===== src/rtl/dm_pkg.sv =====
// Shared types and constants for the parametrised data-memory stage.
package dm_pkg;

  typedef enum logic [0:0] {
    ST_IDLE = 1'b0,
    ST_WAIT = 1'b1
  } dm_state_e;

  localparam logic MEM_READ  = 1'b0;
  localparam logic MEM_WRITE = 1'b1;

  function automatic int unsigned lanes(input int unsigned data_w);
    return data_w / 8;
  endfunction

endpackage


===== src/rtl/dm_stage_param_if.sv =====
// Execute-to-memory handshake bundle: operands and controls in, result and stall out.
interface dm_stage_param_if
  import dm_pkg::*;
#(
  parameter int unsigned DATA_W = 16
) ();

  localparam int unsigned Lanes = lanes(DATA_W);

  logic [DATA_W-1:0] ans_ex;
  logic [DATA_W-1:0] DM_data;
  logic              mem_rw_ex;
  logic              mem_en_ex;
  logic              mem_mux_sel_dm;
  logic [Lanes-1:0]  be_ex;
  logic              stall_dm;
  logic              valid_dm;
  logic [DATA_W-1:0] ans_dm;

  modport master (
    output ans_ex, DM_data, mem_rw_ex, mem_en_ex, mem_mux_sel_dm, be_ex,
    input  stall_dm, valid_dm, ans_dm
  );

  modport slave (
    input  ans_ex, DM_data, mem_rw_ex, mem_en_ex, mem_mux_sel_dm, be_ex,
    output stall_dm, valid_dm, ans_dm
  );

endinterface


===== src/rtl/dm_bytelane_ram.sv =====
// Word RAM with synchronous per-byte-lane writes and an asynchronous read port.
module dm_bytelane_ram
  import dm_pkg::*;
#(
  parameter int unsigned DATA_W = 16,
  parameter int unsigned ADDR_W = 8
) (
  input  logic                      clk_i,
  input  logic                      we_i,
  input  logic [lanes(DATA_W)-1:0]  be_i,
  input  logic [ADDR_W-1:0]         addr_i,
  input  logic [DATA_W-1:0]         wdata_i,
  output logic [DATA_W-1:0]         rdata_o
);

  localparam int unsigned Lanes = lanes(DATA_W);
  localparam int unsigned Depth = 2 ** ADDR_W;

  logic [DATA_W-1:0] mem_q [Depth];

  always_ff @(posedge clk_i) begin
    if (we_i) begin
      for (int i = 0; i < Lanes; i++) begin
        if (be_i[i]) begin
          mem_q[addr_i][8*i +: 8] <= wdata_i[8*i +: 8];
        end
      end
    end
  end

  assign rdata_o = mem_q[addr_i];

endmodule


===== src/rtl/dm_stage_param.sv =====
// Data-memory pipeline stage: latches one memory op, waits WAIT_CYC cycles, then
// performs the RAM access and registers the result with a one-cycle valid pulse.
module dm_stage_param
  import dm_pkg::*;
#(
  parameter int unsigned DATA_W   = 16,
  parameter int unsigned ADDR_W   = 8,
  parameter int unsigned WAIT_CYC = 1
) (
  input  logic               clk,
  input  logic               reset,
  dm_stage_param_if.slave    bus
);

  localparam int unsigned Lanes   = lanes(DATA_W);
  localparam bit          HasWait = (WAIT_CYC > 0);
  localparam logic [2:0]  LastCnt = HasWait ? 3'(WAIT_CYC - 1) : 3'd0;

  dm_state_e         state_q, state_d;
  logic [2:0]        cnt_q, cnt_d;
  logic [ADDR_W-1:0] addr_q, addr_d;
  logic [DATA_W-1:0] ans_ex_q, ans_ex_d;
  logic [DATA_W-1:0] data_q, data_d;
  logic              rw_q, rw_d;
  logic              sel_q, sel_d;
  logic [Lanes-1:0]  be_q, be_d;
  logic [DATA_W-1:0] ans_dm_q, ans_dm_d;
  logic              valid_q, valid_d;

  logic              accept, mem_done, ram_we;
  logic [ADDR_W-1:0] op_addr;
  logic [DATA_W-1:0] op_ans, op_data, ram_rdata;
  logic              op_rw, op_sel;
  logic [Lanes-1:0]  op_be;

  assign accept = (state_q == ST_IDLE) && bus.mem_en_ex;

  always_ff @(posedge clk) begin
    if (reset) begin
      state_q  <= ST_IDLE;
      cnt_q    <= 3'd0;
      ans_dm_q <= '0;
      valid_q  <= 1'b0;
    end else begin
      state_q  <= state_d;
      cnt_q    <= cnt_d;
      ans_dm_q <= ans_dm_d;
      valid_q  <= valid_d;
    end
  end

  // Operand copies need no reset: they are only consumed after an accept.
  always_ff @(posedge clk) begin
    addr_q   <= addr_d;
    ans_ex_q <= ans_ex_d;
    data_q   <= data_d;
    rw_q     <= rw_d;
    sel_q    <= sel_d;
    be_q     <= be_d;
  end

  always_comb begin
    state_d = state_q;
    cnt_d   = cnt_q;
    unique case (state_q)
      ST_IDLE: begin
        if (accept && HasWait) begin
          state_d = ST_WAIT;
          cnt_d   = 3'd0;
        end
      end
      ST_WAIT: begin
        if (cnt_q == LastCnt) begin
          state_d = ST_IDLE;
          cnt_d   = 3'd0;
        end else begin
          cnt_d = cnt_q + 3'd1;
        end
      end
      default: begin
        state_d = ST_IDLE;
        cnt_d   = 3'd0;
      end
    endcase
  end

  always_comb begin
    addr_d   = accept ? bus.ans_ex[ADDR_W-1:0] : addr_q;
    ans_ex_d = accept ? bus.ans_ex         : ans_ex_q;
    data_d   = accept ? bus.DM_data        : data_q;
    rw_d     = accept ? bus.mem_rw_ex      : rw_q;
    sel_d    = accept ? bus.mem_mux_sel_dm : sel_q;
    be_d     = accept ? bus.be_ex          : be_q;

    // With no wait states the access completes on the accepting edge using live inputs.
    op_addr  = HasWait ? addr_q   : bus.ans_ex[ADDR_W-1:0];
    op_ans   = HasWait ? ans_ex_q : bus.ans_ex;
    op_data  = HasWait ? data_q   : bus.DM_data;
    op_rw    = HasWait ? rw_q     : bus.mem_rw_ex;
    op_sel   = HasWait ? sel_q    : bus.mem_mux_sel_dm;
    op_be    = HasWait ? be_q     : bus.be_ex;
    mem_done = HasWait ? ((state_q == ST_WAIT) && (cnt_q == LastCnt)) : accept;
    ram_we   = mem_done && (op_rw == MEM_WRITE) && !reset;
  end

  always_comb begin
    ans_dm_d = ans_dm_q;
    valid_d  = 1'b0;
    if (mem_done) begin
      valid_d  = 1'b1;
      ans_dm_d = ((op_rw == MEM_READ) && op_sel) ? ram_rdata : op_ans;
    end else if ((state_q == ST_IDLE) && !bus.mem_en_ex) begin
      valid_d  = 1'b1;
      ans_dm_d = bus.ans_ex;
    end
  end

  assign bus.stall_dm = (HasWait && accept) || ((state_q == ST_WAIT) && (cnt_q != LastCnt));
  assign bus.valid_dm = valid_q;
  assign bus.ans_dm   = ans_dm_q;

  dm_bytelane_ram #(
    .DATA_W (DATA_W),
    .ADDR_W (ADDR_W)
  ) u_ram (
    .clk_i   (clk),
    .we_i    (ram_we),
    .be_i    (op_be),
    .addr_i  (op_addr),
    .wdata_i (op_data),
    .rdata_o (ram_rdata)
  );

endmodule

===== src/flat_wrapper.sv =====
// flat-port wrapper written by rule: the top's interface ports become plain ports
module dm_stage_param_flat import dm_pkg::*;
#(
  parameter int unsigned DATA_W   = 16,
  parameter int unsigned ADDR_W   = 8,
  parameter int unsigned WAIT_CYC = 1
)
  (clk, reset, bus_ans_ex, bus_DM_data, bus_mem_rw_ex, bus_mem_en_ex, bus_mem_mux_sel_dm, bus_be_ex, bus_stall_dm, bus_valid_dm, bus_ans_dm);
  dm_stage_param_if #(.DATA_W(DATA_W)) bus_i ();
  input  logic clk;
  input  logic reset;
  input wire logic [$bits(bus_i.ans_ex)-1:0] bus_ans_ex;
  input wire logic [$bits(bus_i.DM_data)-1:0] bus_DM_data;
  input wire logic [$bits(bus_i.mem_rw_ex)-1:0] bus_mem_rw_ex;
  input wire logic [$bits(bus_i.mem_en_ex)-1:0] bus_mem_en_ex;
  input wire logic [$bits(bus_i.mem_mux_sel_dm)-1:0] bus_mem_mux_sel_dm;
  input wire logic [$bits(bus_i.be_ex)-1:0] bus_be_ex;
  output wire logic [$bits(bus_i.stall_dm)-1:0] bus_stall_dm;
  output wire logic [$bits(bus_i.valid_dm)-1:0] bus_valid_dm;
  output wire logic [$bits(bus_i.ans_dm)-1:0] bus_ans_dm;
  assign bus_i.ans_ex = bus_ans_ex;
  assign bus_i.DM_data = bus_DM_data;
  assign bus_i.mem_rw_ex = bus_mem_rw_ex;
  assign bus_i.mem_en_ex = bus_mem_en_ex;
  assign bus_i.mem_mux_sel_dm = bus_mem_mux_sel_dm;
  assign bus_i.be_ex = bus_be_ex;
  assign bus_stall_dm = bus_i.stall_dm;
  assign bus_valid_dm = bus_i.valid_dm;
  assign bus_ans_dm = bus_i.ans_dm;
  dm_stage_param #(.DATA_W(DATA_W), .ADDR_W(ADDR_W), .WAIT_CYC(WAIT_CYC)) u_core (.clk(clk), .reset(reset), .bus(bus_i));
endmodule

===== config.mk =====
export PLATFORM = asap7
export DESIGN_NAME = dm_stage_param_flat
export DESIGN_NICKNAME = d
export VERILOG_FILES = /design/src/rtl/dm_pkg.sv /design/src/rtl/dm_stage_param_if.sv /design/src/rtl/dm_bytelane_ram.sv /design/src/rtl/dm_stage_param.sv /design/src/flat_wrapper.sv
export SDC_FILE = /design/constraint.sdc
export NUM_CORES = 2
export LEC_CHECK = 0
export BUFFER_PORTS_ARGS = -buffer_cell BUFx2_ASAP7_75t_R
export CAP_MARGIN = 15
export CORE_MARGIN = 0.75
export CORE_UTILIZATION = 40
export CORNER = BC
export DETAILED_ROUTE_END_ITERATION = 8
export HOLD_SLACK_MARGIN = 10.0
export PLACE_DENSITY_LB_ADDON = 0.3
export SLEW_MARGIN = 0
export SYNTH_ARGS = -nofsm -noshare
export SYNTH_HDL_FRONTEND = slang
export SYNTH_HIERARCHICAL = 1
export SYNTH_MINIMUM_KEEP_SIZE = 0
export SYNTH_SLANG_ARGS = --single-unit

===== constraint.sdc =====
# times in ps, capacitances in fF
create_clock -name clk -period 330 [get_ports clk]
set_input_delay 33 -clock clk [delete_from_list [all_inputs] [get_ports clk]]
set_output_delay 33 -clock clk [all_outputs]
set_load 1 [all_outputs]

# == After elaboration in Yosys (flattened, before gate mapping) ==
# Memories as Yosys holds them, arrays and structs flattened. A register that Yosys moved wholly into a read port is not among the register bits.
# Cells that the tools add are included.
# word_totals
output_inout_bits,18
mem_count,1
in_bits,39
word_cells,46
mem_bits_rw,4096
reg_bits,65
# mem_list
name,words,word_bits,read_ports,rd_clocked_by_memory_dff,write_ports,line,rtl
u_core.u_ram.mem_q,256,16,1,1,1,dm_bytelane_ram.sv:19,logic [DATA_W-1:0] mem_q [Depth];
# op_classes
add_sub_neg,1
eq_ne,1
n_reduce_logical,13
mux,18
n_bitwise,2
# op_table
op,count
2-to-1 mux 16 bit,3
2-to-1 mux 1 bit,10
2-to-1 mux 8 bit,1
logical AND 1 bit,7
2-to-1 mux 3 bit,2
case mux 3 bit (2 select lines),1
"adder 3 x 1 -> 3 bit, second input constant",1
logical NOT 3 bit,1
nonzero test 3 bit,1
logical NOT 1 bit,2
"!= test 2 x 1 -> 1 bit, second input constant",1
inverter 1 bit,2
case mux 1 bit (2 select lines),1
nonzero test 2 bit,1
logical OR 1 bit,1

# == Depth between registers and ports, before layout ==
# logic_depth
word_depth,6
depth_mapped,14
mapped_depth_nobuf,10

# == Cells and area by module ==
# The synthesis kept the hierarchy.
# modules_own_cells
module,cells_each,n_inst,seq_area_each_um2,area_per_inst_um2
dm_bytelane_ram,21876,1,1194.394,2744.073
dm_stage_param,263,1,16.621,34.802

# == Worst setup path after synthesis ==
# No wires, ideal clock.
# synth_path
path_kind,reg-to-reg
startpoint,register u_core/addr_q[1] (netlist name)
endpoint,register u_core.ans_dm_q[10] (netlist: u_core/bus.ans_dm[10])
required_ps,320.9
stages_incl_launch_ff,15
period_less_slack_ps,308.2
arrival_time_ps,299.1
setup_slack_ps,21.8
setup_ps,9.1
n_path_buf,5
cell_sequence,DFFHQNx1 > INVx1 > BUFx6f > BUFx6f > BUFx3 > BUFx3 > BUFx2 > NAND2x1 > OA211x2 > OA33x2 > AO21x1 > AND4x1 > OA211x2 > OA211x2 > AO221x2
# synth_rtl
element,line,rtl
end signal: assignment,dm_stage_param.sv:47,ans_dm_q <= ans_dm_d;
end: declaration,dm_stage_param.sv:27,"logic [DATA_W-1:0] ans_dm_q, ans_dm_d;"

==> results.md <==
Run status:
- The run finished, with violations left.
- The checks that failed: setup timing.

Detailed routing:
- The number of violations reported at the end of detailed-routing iteration 0 is 5315.
- The number of vias per cell after detailed routing is 8.264.
- The first detailed-routing pass took 5 iterations.
- The routed design has 68.88 mm of wire.
- The via count of the routed design is 190500.
- The number of DRC violations after detailed routing is 0.
- After detailed routing, the average wire length per cell comes to 2.988 um.
- The number of routed nets with antenna violations is 0.

Setup path:
- The number of cells on the worst reg-to-reg path is 11.
- The critical path crosses 11 cells after its start point.
- Walking the worst path, the cells encountered are INVx3 > BUFx10 > BUFx6f > OA211x2 > OA33x2 > AO21x1 > AND4x1 > OA22x2 > OA211x2 > OA211x2 > AO221x2.
- The capturing element of the worst setup path is u_core/bus.ans_dm[6].
- In this design, the largest share of critical-path delay is due to compound AO/OA/AOI/OAI gates.
- The critical path capture point type is a register.
- In this run the critical register-to-register path is launched from u_core/addr_q[0].
- The launch point of the critical path is u_core/addr_q[0].
- The worst register-to-register path ends at u_core/bus.ans_dm[6].
- The largest fanout on the critical path is 44.
- The worst register-to-register path has a setup slack of -49 ps.
- The data arrival time of the critical path is 478 ps.
- The buffering stage count on the worst path with inverters included is 3.
- The stage delay of the slowest cell on the critical path is 49 ps.
- The most frequent cell on the critical path is OA211x2.
- STA classifies the critical path startpoint as a register.
- The worst setup path is of the reg -> reg kind.
- The worst path required time is 429 ps.
- The slowest stage of the critical path is the OA211x2 cell.

Place:
- The half-perimeter wire length after detailed placement is 45.64 mm.
- The count of input and output buffers is 56.
- After detailed placement, the total cell area comes to 2779 sq um.
- The global placement routability congestion is 0.5864.
- Once placement completed, the tool counted placed cells totaling 22290.

Clocking:
- The clock reaches the later pin of the worst-skew pair after 111 ps.
- The clock tree from TritonCTS is built.
- The number of H-tree levels is 4.
- The maximum buffer depth of the clock tree is 4.
- Clock-pin slew was measured on the worst setup and hold paths at 15 ps.
- The cell sitting at the root of the clock tree is a BUFx16f.
- For this design, the sink count on the clock tree is 4153.
- The number of clock buffers added by TritonCTS is 205.

Yosys:
- Dividing the synthesized area by the synthesized cell count gives 0.1255 sq um.
- The number of instances in the synthesized netlist is 22140.
- The number of synthesized register bits is 4153.
- In this run the cell area of the synthesized design comes to 2779 sq um.
- The number of warning messages in the yosys log is 34.
- The share of the Yosys chip area taken by registers is 0.4358.
- The count of cell types in the netlist is 31.
- The share of flip-flops with an asynchronous set or reset after synthesis is 0.
- The number of nets handed over by synthesis was 22180.
- The most used flip-flop cell after synthesis is DFFHQNx1.

Finish:
- The post-layout instance area is 2941 sq um.
- Of the cells placed in the final design, the portion with a size suffix greater than 1 is 0.2310.
- At the end of the flow the core is filled with cells to 0.4244.
- The number of standard cells in the layout, taps in and fillers out is 23050.
- The synthesis-to-layout area growth is 5.818%.
- The most frequent standard cell in the layout excluding fill and tap cells is AO21x1.
- The antenna cell count is 0.
- The top cell types in the final layout, fill and taps aside, are AO21x1 (4288), DFFHQNx1 (4153), NOR2x1 (3957), NAND2x1 (2168), OA211x2 (2081).
- For this run, the post-layout net count is 21850.

Pwr:
- The leakage power figure is 1.948 uW.
- The power per standard cell area is 14940 nW/um^2.
- The worst-case IR drop observed on VDD is 8145 uV.

STA:
- Timing would allow up to 2640 MHz.
- Setup violations remaining at the end of the flow were counted as 98.
- The number of endpoints with negative hold slack in the final report came to 0.
- The setup slack of the critical path after layout is -48.86 ps.
- The slew at the pin closest to its max-slew limit is 306.7 ps.
- The final clock period utilization by the worst path is 1.148.
- The worst max-slew margin expressed relative to the limit is 0.04149.
- The final setup skew is 13.56 ps.
- The smallest clock period supported by the final layout is computed as 378.9 ps.
- Setup repair after global routing could not meet its margin everywhere.
- The number of pins with negative max-slew slack in the final report is 0.

Floorplanning:
- The area of the core region is 6929 sq um.
- The number of standard-cell rows in the floorplan is 308.
- The overall die area is 7199 sq um.
- The number of placed I/O pins is 57.
- The die height is 84.85 um.
- The initial utilization of the core area, before any placement, comes to 0.4010.
- The floorplan die width is 84.85 um.

Global route:
- The via count of the first global-routing pass came to 158800.
- For this run, the total global-route usage over all layers was measured as 0.1092.
- For this run the aggregate overflow at the end of global routing stands at 0.
- The first-pass GRT wire length is 98.48 mm.
- The largest net degree at the start of global routing is 72.

Min path:
- The min-delay analysis places its worst path in the category in -> reg.

Job:
- The reported max-cap violation count is 0.
-- tightest hold or removal path: stages --
cell	delay (ps)
BUFx2	11
BUFx2	12
BUFx2	12
BUFx2	12
BUFx2	13
BUFx2	14
BUFx2	15
BUFx2	18
AO221x2	22
-- flip-flops by register name (all words and copies together), names as in the netlist --
register and cells:
u_core/cnt_q 3, u_core/op_rw 1, u_core/data_q 16, u_core/state_q 1, u_core/addr_q 7, u_core/u_ram/mem_q 4096, u_core/be_q 2, u_core/bus.ans_dm 16
u_core/ans_ex_q 9, u_core/bus.valid_dm 1, u_core/op_sel 1
-- cells by family (layout without fill, tap and decap cells) --
family | count (synthesis) | in the layout | synth area share
AO/OA/AOI/OAI | 7035 | 7035 | 0.2554
AND/OR/NAND/NOR | 6858 | 6870 | 0.2210
flip-flops | 4153 | 4153 | 0.4358
buffers and inverters | 4093 | 3915 | 0.08776
-- synthesized netlist by cell type, types with 7 or more instances --
cell type / instances / area (sq um)
AO21x1: 4301 / 376.3
OA21x2: 97 / 9.900
OA33x2: 512 / 74.65
NOR2x1: 3959 / 346.3
DFFHQNx1: 4153 / 1211
OAI21x1: 11 / 1.283
OA211x2: 2081 / 242.7
BUFx2: 1640 / 119.6
AND4x1: 70 / 7.144
BUFx3: 315 / 27.56
OA22x2: 16 / 2.333
AO221x1: 7 / 1.021
BUFx6f: 18 / 2.624
INVx1: 2101 / 91.90
NAND2x1: 2178 / 190.5
AO221x2: 9 / 1.443
AND3x1: 175 / 15.31
AND2x2: 227 / 19.86
OR2x2: 21 / 1.837
BUFx4f: 14 / 1.633
AND2x4: 224 / 32.66
-- stage by stage --
| stage | hold slack [ps] | worst slack (ps) | power [uW] | setup TNS [ps] |
|---|---|---|---|---|
| 2_1_floorplan | 27.73 | 21.77 | 25910 | 0 |
| 3_3_place_gp | 44.50 | -45.98 | 27460 | -9005 |
| 3_5_place_dp | 44.53 | -43.90 | 27450 | -8278 |
| 4_1_cts | 10.22 | -29.87 | 43910 | -436.4 |
| 5_1_grt | 26.58 | -46.83 | 44760 | -1924 |
| 6_report | 44.79 | -48.86 | 43920 | -861.0 |
-- what timing repair did --
action | in CTS | in global routing
pin swaps | 10 | 45
cloned | 11 | 22
hold endpoints to repair | 57 | 0
hold buffers | 331 | 0
resized for setup | 131 | 170
setup endpoints to repair | 816 | 1134
setup buffers | 17 | 16
-- routing by layer --
layer | share of wire | track usage | routed length, um
M6 | 0.000044 | 0 | 3
M2 | 0.41 | 0.2791 | 28550
M5 | 0.014 | 0.01091 | 982
M3 | 0.47 | 0.2192 | 32660
M4 | 0.097 | 0.02162 | 6685
M7 | 0.000029 | 0 | 2
-- worst min-delay path by stage --
stage	depth (start not counted)	slack [ps]	start	end
final	9	45	bus_ans_ex[5]	u_core/bus.ans_dm[5]
after global routing	10	27	bus_be_ex[1]	u_core/be_q[1]
after CTS	9	10	bus_ans_ex[11]	u_core/bus.ans_dm[11]
after detailed placement	2	45	u_core/u_ram/mem_q[0][3]	u_core/u_ram/mem_q[0][3]
after global placement	2	45	u_core/u_ram/mem_q[1][5]	u_core/u_ram/mem_q[1][5]
after floorplan	1	28	reset	u_core/cnt_q[2]
-- area by class of cell --
class,count,area [sq um]
clock buffer,314,107.8
clock inverter,58,6.284
fill,32460,3989
inverter,2104,92.77
multi-input combinational,13910,1331
sequential,4153,1211
tap,1081,31.52
timing repair buffer,1439,159.9
-- where the power goes --
group          leakage, uW  internal, uW  switching, uW
Clock                0.114          9820           6940
Sequential           0.520         19300            191
Combinational         1.31          3420           4240
(Power assumes the default switching activity.)
